<file path="src/rtl/radio.sv">
// Half-duplex serial radio front end: LSB-first byte TX on Tx, level-gated byte RX on Rx.
// Define RADIO_PARITY_EN to append/check an even parity bit after the payload.
module radio #(
   parameter int CLKS_PER_BIT = 1,
   parameter int DATA_W       = 8
) (
   input  logic              clk,
   input  logic              rst,
   input  logic              enable,
   input  logic              send,
   output logic              busy,
   input  logic              receive,
   input  logic [DATA_W-1:0] tx_data,
   output logic [DATA_W-1:0] rx_data,
   output logic              rx_valid,
   output logic              Tx,
   input  logic              Rx
);

`ifdef RADIO_PARITY_EN
   localparam int FRAME_W = DATA_W + 1;
`else
   localparam int FRAME_W = DATA_W;
`endif
   localparam int CW = (CLKS_PER_BIT > 1) ? $clog2(CLKS_PER_BIT) : 1;
   localparam int BW = (FRAME_W > 1) ? $clog2(FRAME_W) : 1;
   localparam logic [CW-1:0] LAST_CLK   = CW'(CLKS_PER_BIT - 1);
   localparam logic [CW-1:0] SAMPLE_CLK = CW'(CLKS_PER_BIT / 2);
   localparam logic [BW-1:0] LAST_BIT   = BW'(FRAME_W - 1);

   typedef enum logic [1:0] {IDLE, TX, RX} state_t;

   state_t             state;
   logic [CW-1:0]      clk_cnt;
   logic [BW-1:0]      bit_cnt;
   logic [FRAME_W-2:0] tx_shift;
   logic [FRAME_W-2:0] rx_shift;
   logic [FRAME_W-1:0] tx_frame;
   logic [FRAME_W-1:0] rx_frame;
   logic               rx_ok;

   // rx_frame is the complete frame as it would stand after sampling Rx this edge
   always_comb begin
      rx_frame = {Rx, rx_shift};
`ifdef RADIO_PARITY_EN
      tx_frame = {^tx_data, tx_data};
      rx_ok    = ((^rx_frame[DATA_W-1:0]) == rx_frame[DATA_W]);
`else
      tx_frame = tx_data;
      rx_ok    = 1'b1;
`endif
   end

   always_ff @(posedge clk or posedge rst) begin
      if (rst) begin
         state    <= IDLE;
         Tx       <= 1'b1;
         busy     <= 1'b0;
         rx_data  <= '0;
         rx_valid <= 1'b0;
         clk_cnt  <= '0;
         bit_cnt  <= '0;
         tx_shift <= '0;
         rx_shift <= '0;
      end else begin
         rx_valid <= 1'b0;
         if (!enable) begin
            state   <= IDLE;
            Tx      <= 1'b1;
            busy    <= 1'b0;
            clk_cnt <= '0;
            bit_cnt <= '0;
         end else begin
            case (state)
               IDLE: begin
                  clk_cnt <= '0;
                  bit_cnt <= '0;
                  Tx      <= 1'b1;
                  if (send) begin
                     state    <= TX;
                     busy     <= 1'b1;
                     Tx       <= tx_frame[0];
                     tx_shift <= tx_frame[FRAME_W-1:1];
                  end else if (receive) begin
                     state <= RX;
                     busy  <= 1'b1;
                  end
               end
               TX: begin
                  if (clk_cnt == LAST_CLK) begin
                     clk_cnt <= '0;
                     if (bit_cnt == LAST_BIT) begin
                        state <= IDLE;
                        busy  <= 1'b0;
                        Tx    <= 1'b1;
                     end else begin
                        bit_cnt  <= bit_cnt + 1'b1;
                        Tx       <= tx_shift[0];
                        tx_shift <= tx_shift >> 1;
                     end
                  end else begin
                     clk_cnt <= clk_cnt + 1'b1;
                  end
               end
               RX: begin
                  if (!receive) begin
                     state <= IDLE;
                     busy  <= 1'b0;
                  end else begin
                     clk_cnt <= (clk_cnt == LAST_CLK) ? '0 : clk_cnt + 1'b1;
                     if (clk_cnt == SAMPLE_CLK) begin
                        rx_shift <= rx_frame[FRAME_W-1:1];
                        if (bit_cnt == LAST_BIT) begin
                           state <= IDLE;
                           busy  <= 1'b0;
                           if (rx_ok) begin
                              rx_data  <= rx_frame[DATA_W-1:0];
                              rx_valid <= 1'b1;
                           end
                        end else begin
                           bit_cnt <= bit_cnt + 1'b1;
                        end
                     end
                  end
               end
               default: begin
                  state <= IDLE;
                  busy  <= 1'b0;
                  Tx    <= 1'b1;
               end
            endcase
         end
      end
   end

endmodule

</file>
<file path="config.mk">
export PLATFORM = asap7
export DESIGN_NAME = radio
export DESIGN_NICKNAME = d
export VERILOG_FILES = /design/src/rtl/radio.sv
export SDC_FILE = /design/constraint.sdc
export NUM_CORES = 1
export LEC_CHECK = 0
export ABC_CLOCK_PERIOD_IN_PS = 210
export BUFFER_PORTS_ARGS = -buffer_cell BUFx4_ASAP7_75t_R
export CORE_UTILIZATION = 45
export CORNER = BC
export CTS_CLUSTER_DIAMETER = 8
export CTS_CLUSTER_SIZE = 16
export DETAILED_ROUTE_END_ITERATION = 10
export PLACE_DENSITY = 0.67
export SYNTH_ARGS = -nofsm -noshare
export SYNTH_HDL_FRONTEND = slang
export SYNTH_SLANG_ARGS = --single-unit
</file>
<file path="constraint.sdc">
# times in ps, capacitances in fF
create_clock -name clk -period 210 [get_ports clk]
set_input_delay 21 -clock clk [delete_from_list [all_inputs] [get_ports clk]]
set_output_delay 21 -clock clk [all_outputs]
set_load 10 [all_outputs]
</file>
### Word level (Yosys, flattened, before mapping)

Cells that the tools add are included.

| storage, ports and cells | value |
|---|---|
| bits in read-only memories | 0 |
| memories kept | 0 |
| register bits | 31 |
| memory bits (writable) | 0 |
| input bits | 14 |
| latch bits | 0 |

| operators by class | value |
|---|---|
| $mul | 0 |
| equality and inequality tests | 11 |
| mux-type cells | 37 |
| reduce and logical (&&, ||, !) cells | 7 |
| magnitude comparators | 0 |
| shifts and indexed selects | 0 |
| bitwise operators | 1 |
| divide/modulo/power cells | 0 |
| add/subtract/negate cells | 2 |

Operators by type and width:

| kind | count |
|---|---|
| 2-to-1 mux 7 bit | 3 |
| 2-to-1 mux 1 bit | 18 |
| one-hot mux 7 bit (2 select lines) | 1 |
| 2-to-1 mux 2 bit | 6 |
| 2-to-1 mux 3 bit | 4 |
| AND reduction 5 bit | 2 |
| one-hot mux 1 bit (3 select lines) | 3 |
| one-hot mux 3 bit (3 select lines) | 1 |
| inequality test 2 bit (second input constant) | 4 |
| inequality test 3 bit (second input constant) | 2 |
| one-hot mux 2 bit (3 select lines) | 1 |
| inequality test 4 x 1 -> 1 bit (second input constant) | 1 |
| inequality test 4 bit (second input constant) | 1 |
| AND reduction 2 bit | 2 |
| AND reduction 4 bit | 1 |
| adder 3 x 1 -> 3 bit (second input constant) | 1 |
| == test 3 bit (second input constant) | 1 |
| == test 2 x 1 -> 1 bit (second input constant) | 1 |
| == test 2 bit (second input constant) | 1 |
| logical NOT 2 bit | 1 |
| nonzero test 2 bit | 1 |
| adder 1 bit (second input constant) | 1 |
| NOT 1 bit | 1 |

### Depth between registers and ports, before layout

Gate-level depths: netlist of run 1.

| logic depth | value |
|---|---|
| depth after elaboration | 6 |
| mapped depth | 7 |
| mapped depth without buffers | 6 |

### Worst setup path before layout of run 1

OpenSTA, ideal clock, no wires.

| timing path | value |
|---|---|
| path type | register -> register |
| from | register bit_cnt[0] |
| to | register rx_data[7] |
| path slack | 35.3 ps |
| clock period less this slack | 174.7 ps |
| data required time | 195.2 ps |
| data arrival time | 159.9 ps |
| stages on the path, launching flop included | 6 |
| cells stage by stage | DFFASRHQNx1 OR3x1 OR3x1 BUFx3 INVx2 OA21x2 |

| between the ends | value |
|---|---|
| word-level cells in the longest chain between the ends | 2 |

Ends and longest elaborated chain:

| element | RTL line | RTL |
|---|---|---|
| from (decl) | 35 | `logic [BW-1:0] bit_cnt;` |
| from (signal assigned) | 97 | `bit_cnt <= bit_cnt + 1'b1;` |
| from (signal assigned) | 121 | `bit_cnt <= bit_cnt + 1'b1;` |
| == test 3 bit | 113 | `if (bit_cnt == LAST_BIT) begin` |
| AND reduction 5 bit (no line) | -- |  |
| to (signal assigned) | 117 | `rx_data <= rx_frame[DATA_W-1:0];` |
| to (decl) | 14 | `output logic [DATA_W-1:0] rx_data,` |

Every way passes these cells.
A chain may end at the register's enable or synchronous reset.

### Worst setup path after layout of run 1

Ends and elaborated chain as after synthesis.

==> flow_summary.json, run 1 <==
{
  "status": "complete, no violations",
  "drive_above_1_share_pct": 37.4,
  "path_delay_family": "simple AND/OR/NAND/NOR gates",
  "final_cell_mix": "DFFASRHQNx1 (30), TIEHIx1 (30), INVx1 (24), BUFx4 (24), AOI21x1 (21)",
  "synthCells": 143,
  "holdBufCountCts": 2,
  "area_growth_syn_to_layout_pct": 28.4,
  "setup-violations-final": 0,
  "yosysWarnings": 1,
  "cp_slowest_cell": "DFFASRHQNx1",
  "final_net_count": 219,
  "start_kind": "flip-flop",
  "pwr-share-clk_pct": 36.1,
  "wirelength_um": 367,
  "grt_pass1_vias": 1423,
  "dp.cells": 245,
  "fmax_mhz": 5150,
  "ys_seq_area_share_pct": 52.5,
  "fin_crit_sh_pct": 92.5,
  "cp_num_buf_inv": 1,
  "path_common_cell": "OR3x1",
  "vias_per_cell": 5.80,
  "wl_per_cell_um": 1.43,
  "async_flop_share_pct": 100,
  "stdcell_count": 256,
  "design_area_um2": 27.8,
  "arrival_ps": 218,
  "worstPathCellList": "OR3x1 -> OR3x1 -> INVx2 -> OA21x2",
  "finalWorstPathRequiredPeriod_ps": 194,
  "drv_cap": 0,
  "wl_m4_um": 39,
  "slew_viol_final": 0,
  "slew_headroom_pct": 69.3,
  "placed_area_um2": 26.7,
  "ys_types": 28,
  "comb_power_share_pct": 17.3,
  "m3_length_um": 189,
  "cp.required_ps": 234,
  "cts.path.max_buffers": 2,
  "initialDrtViolationCount": 44,
  "io_pins": 25,
  "synth_ff_type": "DFFASRHQNx1",
  "p_seq_share_pct": 46.6,
  "powerDensity_mw_per_mm2": 16300,
  "cts_tree": "built",
  "postSynthAreaPerCell_um2": 0.151,
  "worst-path-max-fanout": 9,
  "holdCritPathClass": "in2reg",
  "p_int_mw": 0.324,
  "worstMarginPinSlew_ps": 98.1,
  "h-tree-depth": 2,
  "vias": 1484,
  "skew_ps": 2.91,
  "die_w_um": 8.94,
  "coreArea_um2": 46.3,
  "max_stage_delay_ps": 59,
  "rsz0062_at_grt": "no",
  "hold_viol_final": 0,
  "clock-root-buffer": "BUFx2",
  "post_cts_resized": 0,
  "fp.dieH_um": 8.94,
  "grt_max_degree": 17,
  "post-dp-hpwl_um": 282,
  "grt_pass1_wl_um": 625,
  "firstDrtPassIters": 4,
  "numPortBuffers": 24,
  "cts_inserted_buffers": 5,
  "leakagePower_nw": 15.3,
  "grt_overflow": 0,
  "place.gp.congestion": 0.499,
  "start_util_pct": 46.8,
  "ys_ff_latch": 30,
  "cp-end-kind": "flip-flop",
  "switching_share_pct": 28.7,
  "fin_tns_setup_ps": 0,
  "grt_usage_pct": 6.23,
  "rows": 25,
  "worstSkewPairLatency_ps": 36,
  "dieArea_um2": 79.9,
  "antenna_left": 0,
  "n_fill_cell": 250,
  "postCtsSetupRepairBufs": 0,
  "clk_pin_slew_ps": 21,
  "p_sw_mw": 0.130,
  "drc_errors": 0,
  "drt-m2-wl_um": 121,
  "synth_area_um2": 21.7,
  "cts_sinks": 30,
  "critPathKind": "reg2reg",
  "diodes": 0,
  "peakVddDrop_v": 0.00284
}
## registers in the layout (all words and copies together) (netlist names)
name	count
busy	1
rx_valid	1
tx_shift	7
Tx	1
bit_cnt	3
state	2
rx_data	8
rx_shift	7
## worst reg2reg max path, delay by kind of cell, from the launching register on
kind,cells,stage delay (ps)
AO/OA/AOI/OAI,1,22
AND/OR/NAND/NOR,2,73
flip-flops,1,59
buffers and inverters,1,28
## Yosys cell counts, types with 2 or more instances
cell | number | area [um2]
NOR2x1 | 3 | 0.262
DFFASRHQNx1 | 30 | 11.4
INVx1 | 24 | 1.05
AOI21x1 | 21 | 2.45
OA21x2 | 6 | 0.612
OR3x1 | 9 | 0.787
NAND2x1 | 2 | 0.175
OA211x2 | 9 | 1.05
BUFx2 | 3 | 0.219
AND2x2 | 16 | 1.40
NAND3x1 | 2 | 0.321
OR2x2 | 2 | 0.175
## power by group through the flow
stage          logic, mW  clock network, mW  registers, mW
3_3_place_gp      0.0759                  0          0.217
5_1_grt           0.0819              0.174          0.213
6_report          0.0786              0.164          0.212
2_1_floorplan     0.0608                  0          0.214
3_5_place_dp      0.0768                  0          0.217
4_1_cts           0.0779              0.167          0.212
## through the flow
stage                     hold WS [ps]  worst slack (ps)  utilization [%]  power, mW
after floorplan                   21.3              35.3                -      0.275
after global placement            37.4              23.0             57.7      0.293
after detailed placement          37.1              18.7             57.7      0.294
after global routing              5.58              9.70             60.0      0.469
after CTS                         1.47              15.2             59.9      0.457
final                             8.88              15.7             60.0      0.454
## layout make-up
cell class	count	area, um2	area share (%)
Inverter	26	1.22	4.41
Multi-Input combinational cell	81	8.56	30.8
Clock buffer	8	0.846	3.04
Timing Repair Buffer	31	3.02	10.9
Tie cell	30	1.31	4.72
Sequential cell	30	11.4	40.9
Tap cell	50	1.46	5.25
## routing by layer
| layer | up-vias | track usage (%) | part of all wire, % |
|---|---|---|---|
| M3 | 90 | 12.5 | 51 |
| M6 | 0 | 0 | 0 |
| M1 | 563 | - | - |
| M2 | 812 | 12.5 | 33 |
| M7 | - | 0 | 0 |
| M4 | 19 | 2.94 | 11 |
| M5 | 0 | 2.69 | 4.4 |
## kinds of logic after synthesis
group	Yosys count	share of synthesized area, %
AND/OR/NAND/NOR	39	17.0
AO/OA/AOI/OAI	41	21.8
buffers and inverters	31	7.74
XOR/XNOR	1	0.741
flip-flops	30	52.5
other	1	0.202
## path summary, 6_finish.rpt
kind | startpoint | to | slack (ps) | depth (start not counted)
min | enable | Tx | 9 | 3
max reg2reg | bit_cnt[0] | rx_data[7] | 16 | 4
min in group asynchronous | rst | tx_shift[4] | 9 | 2
max | bit_cnt[0] | rx_data[7] | 16 | 4
max in group asynchronous | rst | rx_shift[6] | 144 | 3
min reg2reg | tx_shift[2] | tx_shift[2] | 40 | 1
Power figures use the tool's default switching activity.
==> run 2, diff against run 1 <==
Settings changed: CORE_ASPECT_RATIO from default to 1.25.
==> run 2 against run 1 <==
Compared with the run above:
- hold slack worse by 6.1 ps
- power up 2.3%
- non-clock buffer count down 1
==> flow_summary.json, run 2 (synthesized netlist as in run 1, its figures left out) <==
{
  "hold_depth": 2,
  "whs_ps": 2.74,
  "finalWorstPathRequiredPeriod_ps": 195,
  "start_kind": "flip-flop",
  "cts_sinks": 30,
  "holdPathEnd": "rx_shift[6]",
  "timing.rr.end": "rx_data[7]",
  "holdCritPathClass": "in2reg",
  "place.gp.congestion": 0.541,
  "wl_m4_um": 32,
  "area_growth_syn_to_layout_pct": 29.1,
  "cts.path.max_buffers": 2,
  "grt_usage_pct": 6.13,
  "fin_crit_sh_pct": 93.0,
  "drive_above_1_share_pct": 37.1,
  "wl_per_cell_um": 1.40,
  "slew_viol_final": 0,
  "fmax_mhz": 5120,
  "m3_length_um": 203,
  "status": "complete, no violations",
  "grt_pass1_wl_um": 628,
  "vias": 1448,
  "worstPathCellList": "OR3x1 -> OR3x1 -> INVx2 -> OA21x2",
  "post_cts_resized": 0,
  "cts_tree": "built",
  "clock-root-buffer": "BUFx2",
  "cp-end-kind": "flip-flop",
  "path_common_cell": "OR3x1",
  "grt_overflow": 0,
  "top_register": "rx_data",
  "cp_slowest_cell": "DFFASRHQNx1",
  "cp.required_ps": 233,
  "numPortBuffers": 24,
  "peakVddDrop_v": 0.00430,
  "grt_pass1_vias": 1493,
  "max_stage_delay_ps": 59,
  "h-tree-depth": 2,
  "postCtsSetupRepairBufs": 0,
  "slew_headroom_pct": 69.5,
  "diodes": 0,
  "dieArea_um2": 80.0,
  "final_cell_mix": "DFFASRHQNx1 (30), TIEHIx1 (30), INVx1 (24), BUFx4 (24), AOI21x1 (21)",
  "rrSetupSlack_ps": 15,
  "leakagePower_nw": 15.3,
  "grt_max_degree": 17,
  "drt-m2-wl_um": 117,
  "skew_ps": 3.10,
  "hold_viol_final": 0,
  "antenna_left": 0,
  "initialDrtViolationCount": 37,
  "critPathKind": "reg2reg",
  "largest_reg_flops": 8,
  "stdcell_count": 261,
  "reg2regPathDepth": 4,
  "start_util_pct": 46.5,
  "worstSkewPairLatency_ps": 37,
  "die_w_um": 8.20,
  "io_pins": 25,
  "cts_inserted_buffers": 5,
  "vias_per_cell": 5.55,
  "setup-violations-final": 0,
  "worstMarginPinSlew_ps": 97.7,
  "post-dp-hpwl_um": 292,
  "wirelength_um": 365,
  "min_from": "Rx",
  "reg.largest.list": "rx_data x8, rx_shift x7, tx_shift x7",
  "fp.dieH_um": 9.76,
  "drv_cap": 0,
  "clk_pin_slew_ps": 21,
  "rows": 28,
  "final_net_count": 218,
  "rsz0062_at_grt": "no",
  "r2r_start": "bit_cnt[0]",
  "worst-path-max-fanout": 9,
  "coreArea_um2": 46.5,
  "drc_errors": 0,
  "fin_tns_setup_ps": 0,
  "dp.cells": 251,
  "arrival_ps": 219,
  "powerDensity_mw_per_mm2": 16600,
  "firstDrtPassIters": 3
}
run 2: worst max path at each step:
stage,start,endpoint,slack (ps),depth (start not counted)
after floorplan,bit_cnt[0],rx_data[7],35,5
after detailed placement,bit_cnt[0],rx_data[7],19,4
after CTS,bit_cnt[0],rx_data[7],15,4
after global placement,bit_cnt[0],rx_data[7],23,4
after global routing,bit_cnt[0],rx_data[7],10,4
final,bit_cnt[0],rx_data[7],15,4
run 2: per-stage QoR:
stage	setup WS (ps)	cell area, um2	power, mW	util, %
final	14.6	27.9	0.464	60.1
after global routing	9.61	27.9	0.480	60.1
after CTS	15.1	27.9	0.468	60.1
after detailed placement	18.8	26.9	0.294	57.8
after global placement	22.7	26.9	0.293	57.8
after floorplan	35.3	22.9	0.275	-
run 2: repair_timing:
item                                    in CTS  in global routing
endpoints found under the hold margin        2                  0
endpoints found under the setup margin       0                  0
hold buffers                                 2                  0
run 2: layout make-up:
cell class,instances,area (um2)
Clock buffer,7,0.831
Clock inverter,1,0.0729
Fill cell,244,18.6
Inverter,26,1.22
Multi-Input combinational cell,81,8.56
Sequential cell,30,11.4
Tap cell,56,1.63
Tie cell,30,1.31
Timing Repair Buffer,30,2.95
run 2: per-layer routing:
layer / GRT usage (%) / part of all wire [%] / vias up
M7: 0 / 0 / -
M6: 0 / 0 / 0
M5: 2.36 / 3.3 / 0
M4: 2.87 / 8.8 / 14
M3: 13.5 / 56 / 77
M2: 11.0 / 32 / 796
M1: - / - / 561
run 2: worst max-delay path, delay by kind of cell, from the launching register on:
kind | cells | cell delay, ps
buffers and inverters | 1 | 27
DFF | 1 | 59
and+or+nand+nor | 2 | 73
AOI/OAI and AO/OA | 1 | 22
run 2: power by group:
part | switching, mW | internal (mW)
Combinational | 0.0405 | 0.0376
Clock | 0.0766 | 0.0984
Sequential | 0.0166 | 0.195
Total | 0.134 | 0.331
==> run 3, diff against run 2 <==
Settings changed: CORE_UTILIZATION 45 to 56, PLACE_DENSITY 0.67 to 0.8.
==> run 3 against run 2 <==
Compared with the run above:
- power increased by 0.58%
- hold slack lost 0.46 ps
- combinational power up 0.5%
- utilization increased by 15 points
- critical endpoint unchanged
- highest routed layer unchanged
==> flow_summary.json, run 3 (synthesized netlist as in run 1, its figures left out) <==
{
  "numPortBuffers": 24,
  "rows": 25,
  "fp.dieH_um": 8.95,
  "cts_sinks": 30,
  "final_net_count": 219,
  "fmax_mhz": 5100,
  "clk_pin_slew_ps": 22,
  "holdCritPathClass": "in2reg",
  "initialDrtViolationCount": 34,
  "cts.path.max_buffers": 2,
  "rsz0062_at_grt": "no",
  "r2r_start": "bit_cnt[0]",
  "comb_power_share_pct": 16.8,
  "skew_ps": 2.60,
  "critPathKind": "reg2reg",
  "rrSetupSlack_ps": 14,
  "slew_viol_final": 0,
  "finalWorstPathRequiredPeriod_ps": 196,
  "drc_errors": 0,
  "min_from": "Rx",
  "final_cell_mix": "DFFASRHQNx1 (30), TIEHIx1 (30), INVx1 (24), BUFx4 (24), AOI21x1 (21)",
  "whs_ps": 2.28,
  "worstMarginPinSlew_ps": 64.7,
  "grt_overflow": 0,
  "start_kind": "flip-flop",
  "fin_crit_sh_pct": 93.4,
  "hold_viol_final": 0,
  "clock-root-buffer": "BUFx2",
  "vias_per_cell": 5.57,
  "status": "complete, no violations",
  "antenna_left": 0,
  "powerDensity_mw_per_mm2": 16800,
  "dieArea_um2": 67.7,
  "switching_share_pct": 29.1,
  "p_sw_mw": 0.136,
  "n_fill_cell": 200,
  "pwr-share-clk_pct": 37.9,
  "worstSkewPairLatency_ps": 37,
  "cp-end-kind": "flip-flop",
  "postCtsSetupRepairBufs": 0,
  "post-dp-hpwl_um": 283,
  "cts_tree": "built",
  "top_register": "rx_data",
  "grt_max_degree": 22,
  "cp.required_ps": 235,
  "fin_tns_setup_ps": 0,
  "drive_above_1_share_pct": 37.4,
  "wirelength_um": 356,
  "vias": 1427,
  "arrival_ps": 221,
  "worstSetupStartpoint": "bit_cnt[0]",
  "h-tree-depth": 2,
  "area_growth_syn_to_layout_pct": 28.6,
  "io_pins": 25,
  "peakVddDrop_v": 0.00696,
  "grt_usage_pct": 7.13,
  "place.gp.congestion": 0.509,
  "wl_per_cell_um": 1.39,
  "firstDrtPassIters": 3,
  "reg.largest.list": "rx_data x8, rx_shift x7, tx_shift x7",
  "drv_cap": 0,
  "largest_reg_flops": 8,
  "setup-violations-final": 0,
  "worst-path-max-fanout": 9,
  "cts_inserted_buffers": 5,
  "start_util_pct": 58.2,
  "grt_pass1_wl_um": 609,
  "diodes": 0,
  "coreArea_um2": 37.2,
  "grt_pass1_vias": 1389,
  "leakagePower_nw": 15.4,
  "slew_headroom_pct": 79.8,
  "p_seq_share_pct": 45.3,
  "die_w_um": 7.56,
  "p_int_mw": 0.331
}
run 3: metrics by stage:
step	util [%]	instances	power (mW)	worst slack (ps)	cell area (um2)
after floorplan	-	172	0.275	35.3	22.9
after global placement	71.9	245	0.292	22.9	26.7
after detailed placement	71.9	245	0.294	18.1	26.7
after CTS	74.9	256	0.468	14.9	27.8
after global routing	74.9	256	0.479	9.39	27.8
final	74.9	256	0.467	13.9	27.8
run 3: cell type report:
class | count | area [um2] | share of cell area [%]
tie | 30 | 1.31 | 4.71
sequential | 30 | 11.4 | 40.8
timing repair buffer | 31 | 3.02 | 10.8
inverter | 26 | 1.22 | 4.40
clock buffer | 7 | 0.831 | 2.98
clock inverter | 1 | 0.0729 | 0.262
tap | 50 | 1.46 | 5.24
multi-input combinational | 81 | 8.56 | 30.7
run 3: timing repair:
action | 4_1_cts | 5_1_grt
hold buffers | 3 | 0
gates resized for setup | 0 | 0
hold endpoints to repair | 8 | 0
run 3: power groups by stage:
stage	combinational [mW]	sequential (mW)	clock [mW]
5_1_grt	0.0822	0.212	0.184
3_5_place_dp	0.0771	0.217	0
2_1_floorplan	0.0608	0.214	0
6_report	0.0786	0.211	0.177
3_3_place_gp	0.0757	0.217	0
4_1_cts	0.0785	0.211	0.178
run 3: final timing paths:
path                       cells after the start           to
max                                            4   rx_data[7]
min                                            2  rx_shift[6]
max reg2reg                                    4   rx_data[7]
min reg2reg                                    1  tx_shift[3]
max in group asynchronous                      4  rx_shift[5]
min in group asynchronous                      3  tx_shift[0]
run 3: critical path, cell delays in order, from the launching register on:
cell and delay, ps:
DFFASRHQNx1 59, OR3x1 34, OR3x1 40, INVx2 28, OA21x2 22
run 3: per-layer routing:
metal / track usage (%) / routed length, um
M2: 13.8 / 119
M3: 15.0 / 193
M4: 2.90 / 30
M5: 3.12 / 12
M6: 0 / 0
M7: 0 / 0
